[src/rtl/window3x3_seq.sv]
// rtl/window3x3_seq.sv - line-buffer read sequencer producing 3x3 pixel windows
module window3x3_seq #(
    parameter int PIXEL_WIDTH = 8,
    parameter int LINE_WIDTH  = 1920,
    parameter int NUM_LINES   = 3
) (
    input  logic                          clk,
    input  logic                          rst_n,
    input  logic                          line_done,
    output logic [$clog2(NUM_LINES)-1:0]  rd_line_sel,
    output logic [$clog2(LINE_WIDTH)-1:0] rd_col_sel,
    input  logic [PIXEL_WIDTH-1:0]        rd_pixel,
    output logic [9*PIXEL_WIDTH-1:0]      win_out,
    output logic [$clog2(LINE_WIDTH)-1:0] win_col,
    output logic                          win_valid,
    input  logic                          win_ready,
    output logic                          line_release,
    output logic                          busy,
    output logic                          overflow_err
);

    localparam int PW  = PIXEL_WIDTH;
    localparam int LSW = $clog2(NUM_LINES);
    localparam int CSW = $clog2(LINE_WIDTH);
    localparam int AW  = $clog2(NUM_LINES + 1);

    typedef enum logic [1:0] {
        S_IDLE,
        S_FETCH,
        S_EMIT,
        S_RELEASE
    } state_t;

    state_t         state;
    logic [AW-1:0]  lines_avail;
    logic [LSW-1:0] top_line;
    logic [CSW-1:0] col;
    logic [1:0]     phase;
    logic [PW-1:0]  cap0;
    logic [PW-1:0]  cap1;
    // One register per window column; row r lives at [r*PW +: PW].
    logic [3*PW-1:0] win_k0;
    logic [3*PW-1:0] win_k1;
    logic [3*PW-1:0] win_k2;
    logic            emit_last;

    logic [LSW:0]     line_sum;
    logic [LSW-1:0]   fetch_line;
    logic [LSW-1:0]   top_line_next;
    logic [CSW-1:0]   col_next;
    logic             col_is_last;
    logic [3*PW-1:0]  new_col;
    logic [9*PW-1:0]  win_shift;

    // The phase offset is at most 2 and NUM_LINES >= 3, so one subtraction wraps.
    always_comb begin
        line_sum   = {1'b0, top_line} + {{(LSW - 1){1'b0}}, phase};
        fetch_line = line_sum[LSW-1:0];
        if (line_sum >= (LSW + 1)'(NUM_LINES)) begin
            fetch_line = LSW'(line_sum - (LSW + 1)'(NUM_LINES));
        end
    end

    assign rd_line_sel   = (state == S_FETCH) ? fetch_line : top_line;
    assign rd_col_sel    = col;
    assign busy          = (state != S_IDLE);
    assign top_line_next = (top_line == LSW'(NUM_LINES - 1)) ? '0 : top_line + 1'b1;
    assign col_is_last   = (col == CSW'(LINE_WIDTH - 1));
    assign col_next      = col_is_last ? '0 : col + 1'b1;
    assign new_col       = {rd_pixel, cap1, cap0};

    always_comb begin
        win_shift = '0;
        for (int r = 0; r < 3; r++) begin
            win_shift[(r*3+0)*PW +: PW] = win_k1[r*PW +: PW];
            win_shift[(r*3+1)*PW +: PW] = win_k2[r*PW +: PW];
            win_shift[(r*3+2)*PW +: PW] = new_col[r*PW +: PW];
        end
    end

    // Line credit counter: writer adds with line_done, sequencer returns with line_release.
    always_ff @(posedge clk or negedge rst_n) begin
        if (!rst_n) begin
            lines_avail  <= '0;
            overflow_err <= 1'b0;
        end else begin
            case ({line_done, line_release})
                2'b10: begin
                    if (lines_avail == AW'(NUM_LINES)) begin
                        overflow_err <= 1'b1;
                    end else begin
                        lines_avail <= lines_avail + 1'b1;
                    end
                end
                2'b01: begin
                    if (lines_avail != '0) begin
                        lines_avail <= lines_avail - 1'b1;
                    end
                end
                default: begin
                end
            endcase
        end
    end

    always_ff @(posedge clk or negedge rst_n) begin
        if (!rst_n) begin
            state        <= S_IDLE;
            top_line     <= '0;
            col          <= '0;
            phase        <= '0;
            cap0         <= '0;
            cap1         <= '0;
            win_k0       <= '0;
            win_k1       <= '0;
            win_k2       <= '0;
            emit_last    <= 1'b0;
            win_out      <= '0;
            win_col      <= '0;
            win_valid    <= 1'b0;
            line_release <= 1'b0;
        end else begin
            case (state)
                S_IDLE: begin
                    col   <= '0;
                    phase <= '0;
                    if (lines_avail >= AW'(3)) begin
                        state <= S_FETCH;
                    end
                end
                S_FETCH: begin
                    case (phase)
                        2'd0: begin
                            cap0  <= rd_pixel;
                            phase <= 2'd1;
                        end
                        2'd1: begin
                            cap1  <= rd_pixel;
                            phase <= 2'd2;
                        end
                        default: begin
                            win_k0 <= win_k1;
                            win_k1 <= win_k2;
                            win_k2 <= new_col;
                            phase  <= 2'd0;
                            col    <= col_next;
                            // First two columns of a triple only prime the shift registers.
                            if (col >= CSW'(2)) begin
                                win_out   <= win_shift;
                                win_col   <= col - 1'b1;
                                win_valid <= 1'b1;
                                emit_last <= col_is_last;
                                state     <= S_EMIT;
                            end
                        end
                    endcase
                end
                S_EMIT: begin
                    if (win_ready) begin
                        win_valid <= 1'b0;
                        if (emit_last) begin
                            line_release <= 1'b1;
                            state        <= S_RELEASE;
                        end else begin
                            state <= S_FETCH;
                        end
                    end
                end
                default: begin
                    line_release <= 1'b0;
                    top_line     <= top_line_next;
                    col          <= '0;
                    state        <= S_IDLE;
                end
            endcase
        end
    end

endmodule

[config.mk]
export PLATFORM = asap7
export DESIGN_NAME = window3x3_seq
export DESIGN_NICKNAME = d
export VERILOG_FILES = /design/src/rtl/window3x3_seq.sv
export SDC_FILE = /design/constraint.sdc
export NUM_CORES = 1
export LEC_CHECK = 0
export BUFFER_PORTS_ARGS = -buffer_cell BUFx2_ASAP7_75t_R
export CAP_MARGIN = 20
export CORE_UTILIZATION = 50
export CORNER = TC
export CTS_CLUSTER_SIZE = 8
export DETAILED_ROUTE_END_ITERATION = 10
export GPL_ROUTABILITY_DRIVEN = 1
export HOLD_SLACK_MARGIN = 2.0
export MAX_ROUTING_LAYER = M5
export PLACE_DENSITY = 0.77
export SKIP_LAST_GASP = 1
export SYNTH_ARGS = -nofsm -noshare
export SYNTH_HDL_FRONTEND = slang
export SYNTH_SLANG_ARGS = --single-unit
[constraint.sdc]
# times in ps, capacitances in fF
create_clock -name clk -period 275 [get_ports clk]
set_input_delay 55 -clock clk [delete_from_list [all_inputs] [get_ports clk]]
set_output_delay 55 -clock clk [all_outputs]
set_load 10 [all_outputs]
==> flow_summary.yaml, run 1 <==
clock_tree:
  htree_levels: 4
  root_buffer: "BUFx4"
  clock_latency_ps: 84
  numClockSinks: 170
  cts_buffers: 17
  clk_pin_slew_ps: 18
  cts_tree: "built"
  clockBufferDepth: 2
sta:
  tightest_slew_ps: 172.4
  fin_ws_ps: -77.81
  drv_slew: 0
  rsz0062_at_grt: "true"
  maxSlewHeadroom_pct: 46.14
  finClkSkew_ps: 5.734
  period_share_pct: 128.3
  max_freq_mhz: 2834
  fin_hold_ws_ps: 13.08
  final_hold_viol_count: 0
  setup_violations: 103
  fin_crit_ps: 352.8
drt:
  drc: 0
  viasPerCell: 6.606
  ant_nets: 0
  drtPass1Iterations: 4
  drt_iter0_drc: 151
  vias: 8224
  wl_mm: 2.460
  post_drt_wl_per_cell_um: 1.976
die:
  rows: 56
  dieArea_sq_um: 301.2
  core-area_sq_um: 231.1
  start_util_pct: 51.03
  die_h_um: 17.36
  io_pins: 112
  dieWidth_um: 17.36
global_routing:
  grt_pass1_wl_mm: 3.787
  grt_util_all_layers_pct: 12.51
  grt_start_max_net_pins: 64
  globalRouteOverflowTotal: 0
  grt_pass1_vias: 7551
power:
  cellPowerDensity_nw_per_um2: 29360
  p_leak_nw: 128.1
  power_w: 0.004535
  ir_worst_vdd_mv: 10.88
setup_path:
  cp_max_fo: 4
  reg2reg_slack_ps: -28
  r2r_cells: 8
  critPathCaptureType: "primary output"
  start_kind: "flip-flop"
  arrival_ps: 298
  worst_r2r_endpoint: "win_out[59]"
  crit_required_ps: 220
  rr_startpoint: "state[0]"
  crit_type: "flip-flop to primary output"
layout:
  final-seq-area_sq_um: 64.44
  multi_input_area_sq_um: 44.32
  antenna_cells: 0
  final_util_pct: 66.85
  final.fill_count: 1145
  drive_above_1_share_pct: 41.22
  nets: 1132
  syn2layout_area_growth_pct: 31.00
  layout_common_cells: "DFFASRHQNx1 (170), TIEHIx1 (170), BUFx2 (112)"
  finalNonFillerCells: 1245
placement:
  place_inst: 1141
  io_buffers: 111
  routabilityCongestion: 0.5834
  dpl_worst_slack_ps: -1.811
  place_hpwl_mm: 1.630
hold_path:
  hp-class: "input pin to asynchronous set/reset pin"
yosys:
  syn_area_sq_um: 117.9
  synth_warnings: 1
  avgSynthCellArea_sq_um: 0.1576
  synth_cell_types: 33
  syn_inst: 748
  yosysSeqAreaShare_pct: 54.66
  synth_ff_type: "DFFASRHQNx1"
  ys_ff_latch: 170
  async_reset_ff_share_pct: 100.0
run_status:
  outcome: "complete, but fails checks"
  violations: "negative setup slack"
run:
  max_cap_viol_count: 0
## cell usage after synthesis, types with 11 or more instances
cell type	count	area share [%]
AOI21x1	107	11
AND2x2	46	3.4
AO21x1	19	1.4
OR3x1	30	2.2
DFFASRHQNx1	170	55
NOR2x1	12	0.89
OA21x2	103	8.9
BUFx2	36	2.2
NAND2x1	25	1.9
INVx1	107	4.0
AND3x1	12	0.89
BUFx6f	11	1.4
OAI21x1	12	1.2
## cell type report
cell class | count | share of cell area (%)
flip-flops and latches | 170 | 41.72
well taps | 112 | 2.114
clock buffers | 24 | 2.813
repair buffers | 238 | 16.08
clock inverters | 8 | 0.5852
tie cells | 170 | 4.814
multi-input cells | 416 | 28.70
inverters | 107 | 3.181
## state kept, by name, summed over array words and instances, names as in the netlist
| signal | flops |
|---|---|
| phase | 2 |
| win_out | 72 |
| cap1 | 8 |
| win_k1 | 24 |
| win_valid | 1 |
| top_line | 2 |
| rd_col_sel | 11 |
| state | 2 |
| win_k2 | 24 |
| overflow_err | 1 |
| lines_avail | 2 |
| win_col | 11 |
| line_release | 1 |
| emit_last | 1 |
| cap0 | 8 |
## routing by layer
| metal | up-vias | wire length (um) | track usage [%] |
|---|---|---|---|
| M1 | 3030 | - | - |
| M2 | 4566 | 883 | 22.69 |
| M3 | 563 | 1246 | 19.50 |
| M4 | 65 | 278 | 3.023 |
| M5 | 0 | 51 | 1.946 |
| M6 | 0 | 0 | - |
| M7 | - | 0 | - |
## worst max-delay path, cell delays in order (launching register included)
cell and delay, ps:
DFFASRHQNx1 66, BUFx3 28, OR5x1 51, NAND2x1 13, AO221x2 30, BUFx6f 23
## through the flow
stage | area (sq um) | setup TNS, ps
final | 154.5 | -2068
after global routing | 154.5 | -2502
after CTS | 146.8 | -1116
after detailed placement | 137.8 | -2.515
after global placement | 137.8 | 0
after floorplan | 125.4 | 0
## what timing repair did
action,4_1_cts,5_1_grt
endpoints found under the setup margin,17,110
hold endpoints to repair,60,7
hold buffers,10,3
setup buffers,17,32
gates resized for setup,53,63
pin swaps,5,4
gates cloned,0,12
## report_power, final
part           switching (W)  total (W)  internal [W]
Sequential          0.000280    0.00150       0.00122
Combinational        0.00149    0.00243      0.000936
Clock               0.000277   0.000610      0.000333
Total                0.00205    0.00453       0.00249
## worst max path at each step
stage | start | endpoint | slack, ps | cells after the start
final | phase[1] | rd_line_sel[0] | -78 | 5
after global routing | phase[1] | rd_line_sel[0] | -88 | 5
after CTS | phase[1] | rd_line_sel[0] | -77 | 5
after detailed placement | phase[1] | win_out[68] | -2 | 6
after global placement | state[0] | rd_line_sel[0] | 1 | 5
after floorplan | state[1] | rd_line_sel[1] | 1 | 4
## logic make-up after synthesis
logic type | after synthesis | synth area share (%)
AO/OA/AOI/OAI | 257 | 24.35
flip-flops | 170 | 54.66
buffers and inverters | 161 | 8.099
AND/OR/NAND/NOR | 150 | 11.64
XOR/XNOR | 9 | 1.224
other | 1 | 0.03710
No activity file was read; power rests on OpenSTA's default activity.
==> inputs of run 2 (changes only) <==
==> constraint.sdc (replaced) <==
# times in ps, capacitances in fF
create_clock -name clk -period 275 [get_ports clk]
set_input_delay 13.75 -clock clk [delete_from_list [all_inputs] [get_ports clk]]
set_output_delay 13.75 -clock clk [all_outputs]
set_load 10 [all_outputs]
==> flow_summary.yaml, run 2 (synthesis results as in run 1) <==
die:
  io_pins: 112
  start_util_pct: 51.03
  die_h_um: 17.36
  dieWidth_um: 17.36
  rows: 56
  dieArea_sq_um: 301.2
  core-area_sq_um: 231.1
run_status:
  violations: "negative setup slack"
  outcome: "complete, but fails checks"
power:
  ir_worst_vdd_mv: 11.32
  power_w: 0.004495
  cellPowerDensity_nw_per_um2: 30230
  p_leak_nw: 110.6
placement:
  dpl_worst_slack_ps: 6.453
  place_hpwl_mm: 1.569
  routabilityCongestion: 0.5787
  io_buffers: 111
setup_path:
  worstSetupEndpoint: "rd_line_sel[0]"
  r2r_cells: 5
  cp_max_fo: 3
  crit_required_ps: 261
  reg2reg_slack_ps: -10
  critPathCaptureType: "primary output"
  start_kind: "flip-flop"
  worst_r2r_endpoint: "win_out[5]"
  crit_start: "phase[1]"
  arrival_ps: 304
  crit_type: "flip-flop to primary output"
  rr_startpoint: "rd_col_sel[3]"
drt:
  drc: 0
  m3WireLength_mm: 1.215
  drtPass1Iterations: 4
  wl_mm: 2.419
  viasPerCell: 6.649
  drt_iter0_drc: 242
  wl_m2_um: 901
  post_drt_wl_per_cell_um: 1.986
  ant_nets: 0
  m4_length_um: 255
  vias: 8098
sta:
  setup_violations: 38
  period_share_pct: 115.4
  fin_ws_ps: -42.25
  fin_hold_ws_ps: 11.63
  maxSlewHeadroom_pct: 55.84
  final_hold_viol_count: 0
  tightest_slew_ps: 141.3
  finClkSkew_ps: 7.270
  rsz0062_at_grt: "true"
  max_freq_mhz: 3152
  drv_slew: 0
  fin_crit_ps: 317.2
layout:
  nets: 1105
  antenna_cells: 0
  final.fill_count: 1173
  top_register: "win_out"
  layout_common_cells: "DFFASRHQNx1 (170), TIEHIx1 (170), BUFx2 (148)"
  largest_reg_flops: 72
  syn2layout_area_growth_pct: 26.10
  drive_above_1_share_pct: 38.25
  reg_top3: "win_out (72), win_k1 (24), win_k2 (24)"
clock_tree:
  cts_buffers: 17
  htree_levels: 4
  clk_pin_slew_ps: 17
  numClockSinks: 170
  clockBufferDepth: 2
  root_buffer: "BUFx4"
  clock_latency_ps: 86
  cts_tree: "built"
global_routing:
  grt_start_max_net_pins: 82
  globalRouteOverflowTotal: 0
  grt_pass1_wl_mm: 3.837
  grt_util_all_layers_pct: 12.63
  grt_pass1_vias: 7548
run:
  max_cap_viol_count: 0
hold_path:
  hp-class: "input pin to flip-flop"
-- run 2: cell types whose count changed in the layout (fill, tap and decap cells not counted), moves of 6 or more --
cell,before,now
BUFx6f,42,13
BUFx2,112,148
INVx2,11,3
BUFx12f,16,2
BUFx3,66,34
INVx1,94,104
NAND2x1,18,24
NAND2x2,7,1
-- run 2: worst max-delay path: stages (launching register included) --
cell and delay (ps):
DFFASRHQNx1 72, INVx2 16, OR3x1 33, OA211x2 37
AO221x1 35, BUFx6f 25
-- run 2: where the power goes --
group | total, W | switching [W] | internal (W)
clock | 0.000622 | 0.000295 | 0.000327
sequential | 0.00150 | 0.000280 | 0.00122
combinational | 0.00238 | 0.00148 | 0.000902
total | 0.00449 | 0.00205 | 0.00244
-- run 2: stage by stage --
stage	area (sq um)	cells	setup TNS [ps]	util [%]
global placement	136.4	1122	0	59.01
detailed placement	136.4	1122	0	59.01
global route	148.7	1218	-596.0	64.35
floorplan	125.3	917	-0.1735	-
finish	148.7	1218	-310.5	64.35
CTS	145.9	1204	-296.4	63.15
-- run 2: routing by layer --
metal / up-vias / part of all wire [%] / global-route usage, %
M1: 2976 / - / -
M2: 4518 / 37 / 23.99
M3: 544 / 50 / 19.26
M4: 60 / 11 / 2.491
M5: 0 / 1.9 / 1.987
M6: 0 / 0 / -
M7: - / 0 / -
-- run 2: how the worst min path moves through the flow --
| stage | from | end | slack (ps) | depth (start not counted) |
|---|---|---|---|---|
| after detailed placement | rst_n | win_out[29] | 24 | 1 |
| after global routing | rd_pixel[0] | cap1[0] | 8 | 5 |
| after global placement | rst_n | win_out[28] | 25 | 1 |
| final | rd_pixel[0] | win_k2[16] | 12 | 5 |
| after floorplan | rst_n | cap0[0] | -7 | 0 |
| after CTS | line_done | lines_avail[0] | 2 | 6 |
-- run 2: final cells by class --
type | instances | area [sq um] | share of cell area [%]
clock inverters | 11 | 1.254 | 0.8433
clock buffers | 21 | 4.097 | 2.755
repair buffers | 211 | 19.51 | 13.12
tie cells | 170 | 7.436 | 5.001
inverters | 107 | 4.724 | 3.177
flip-flops and latches | 170 | 64.44 | 43.34
multi-input cells | 416 | 43.96 | 29.56
well taps | 112 | 3.266 | 2.197
-- run 2: repair_timing --
action	in CTS	in global routing
gates resized for setup	13	15
setup endpoints to repair	2	109
hold buffers	39	2
hold endpoints to repair	160	8
cloned	0	6
setup buffers	11	7
pin swaps	1	6
==> inputs of run 3 (changes only) <==
--- a/config.mk
+++ b/config.mk
@@ -7,6 +7,8 @@
 export LEC_CHECK = 0
 export BUFFER_PORTS_ARGS = -buffer_cell BUFx2_ASAP7_75t_R
 export CAP_MARGIN = 20
+export CORE_ASPECT_RATIO = 0.7
+export CORE_MARGIN = 1.5
 export CORE_UTILIZATION = 50
 export CORNER = TC
 export CTS_CLUSTER_SIZE = 8
==> flow_summary.yaml, run 3 (synthesis results as in run 1) <==
setup_path:
  crit_required_ps: 261
  crit_family: "flip-flops"
  critPathCaptureType: "primary output"
  cp_slowest_stage_delay_ps: 73
  crit_buf_inv: 2
  crit_type: "flip-flop to primary output"
  arrival_ps: 316
  path_cells: "BUFx3 > OR5x1 > NAND2x1 > AO221x1 > BUFx6f"
  cp_slowest_cell: "DFFASRHQNx1"
  cp_max_fo: 7
  start_kind: "flip-flop"
run_status:
  violations: "negative setup slack"
  outcome: "complete, but fails checks"
placement:
  io_buffers: 111
  place_hpwl_mm: 1.669
  dpl_worst_slack_ps: 3.674
  place_inst: 1108
  routabilityCongestion: 0.6132
  placedInstanceArea_sq_um: 135.7
die:
  dieWidth_um: 21.35
  dieArea_sq_um: 338.4
  core-area_sq_um: 232.3
  die_h_um: 15.85
  rows: 47
  io_pins: 112
  start_util_pct: 50.76
sta:
  maxSlewHeadroom_pct: 21.26
  rsz0062_at_grt: "true"
  setup_violations: 118
  fin_crit_ps: 329.6
  fin_hold_ws_ps: 12.22
  final_hold_viol_count: 0
  tightest_slew_ps: 252.0
  max_freq_mhz: 3034
  drv_slew: 0
  period_share_pct: 119.9
  finClkSkew_ps: 6.538
  fin_ws_ps: -54.61
layout:
  top_register: "win_out"
  layout_common_cells: "DFFASRHQNx1 (170), TIEHIx1 (170), BUFx2 (152)"
  drive_above_1_share_pct: 37.99
  nets: 1102
  largest_reg_flops: 72
  final_util_pct: 63.03
  antenna_cells: 0
  reg_top3: "win_out (72), win_k1 (24), win_k2 (24)"
  finalNonFillerCells: 1197
  design_area_sq_um: 146.4
  syn2layout_area_growth_pct: 24.17
global_routing:
  globalRouteOverflowTotal: 0
  grt_pass1_vias: 7477
  grt_util_all_layers_pct: 11.78
  grt_start_max_net_pins: 91
  grt_pass1_wl_mm: 3.942
clock_tree:
  cts_tree: "built"
  htree_levels: 4
  cts_buffers: 17
  root_buffer: "BUFx4"
  clockBufferDepth: 2
  clock_latency_ps: 85
  clk_pin_slew_ps: 18
  numClockSinks: 170
drt:
  drc: 0
  vias: 8276
  ant_nets: 0
  viasPerCell: 6.914
  post_drt_wl_per_cell_um: 2.074
  drt_iter0_drc: 230
  drtPass1Iterations: 4
  wl_mm: 2.483
run:
  max_cap_viol_count: 0
power:
  p_leak_nw: 103.4
  cellPowerDensity_nw_per_um2: 30260
  ir_worst_vdd_mv: 9.853
hold_path:
  hp-class: "input pin to flip-flop"
==> run 3: layer usage <==
layer | vias to the layer above | wire length (um) | GRT usage (%)
M6 | 0 | 0 | -
M4 | 69 | 291 | 3.019
M1 | 2970 | - | -
M3 | 535 | 1155 | 16.82
M2 | 4702 | 978 | 22.98
M7 | - | 0 | -
M5 | 0 | 57 | 1.595
==> run 3: repair_timing <==
| item | 4_1_cts | 5_1_grt |
|---|---|---|
| endpoints found under the hold margin | 95 | 0 |
| hold buffers | 45 | 0 |
| setup buffers | 4 | 7 |
| gates cloned | 0 | 1 |
| pin swaps | 0 | 2 |
| endpoints found under the setup margin | 2 | 93 |
| resized for setup | 6 | 13 |
==> run 3: power by group <==
group / leakage (nW) / internal (W) / switching (W)
clock: 7.18 / 0.000309 / 0.000307
sequential: 30.3 / 0.00122 / 0.000284
combinational: 65.9 / 0.000847 / 0.00147
==> run 3: worst register-to-register path, stage by stage (launching register included) <==
cell         delay [ps]
DFFASRHQNx1          69
BUFx3                28
BUFx3                19
OR3x1                52
BUFx12f              46
OA21x2               62
AOI21x1              13
==> run 3: final timing paths <==
check,depth (start not counted),start,end,slack (ps)
min in group asynchronous,6,rst_n,rd_col_sel[2],16
worst max-delay path,5,state[0],rd_line_sel[0],-55
max in group asynchronous,6,rst_n,win_k1[18],151
worst min register to register,1,win_k1[15],win_out[31],56
worst min-delay path,6,win_ready,win_valid,12
worst max register to register,6,phase[1],win_out[2],-35
==> run 3: final cells by class <==
type / count / area, sq um
Multi-Input combinational cell: 416 / 43.94
Tie cell: 170 / 7.436
Tap cell: 94 / 2.741
Sequential cell: 170 / 64.44
Fill cell: 1189 / 85.89
Clock buffer: 19 / 3.747
Clock inverter: 13 / 2.143
Inverter: 107 / 4.724
Timing Repair Buffer: 208 / 17.23
==> run 3: per-stage QoR <==
| step | total power [W] | TNS, ps |
|---|---|---|
| after CTS | 0.004411 | -107.5 |
| after floorplan | 0.003356 | -0.1735 |
| after global routing | 0.004569 | -3642 |
| final | 0.004431 | -2462 |
| after global placement | 0.003726 | 0 |
| after detailed placement | 0.003748 | 0 |
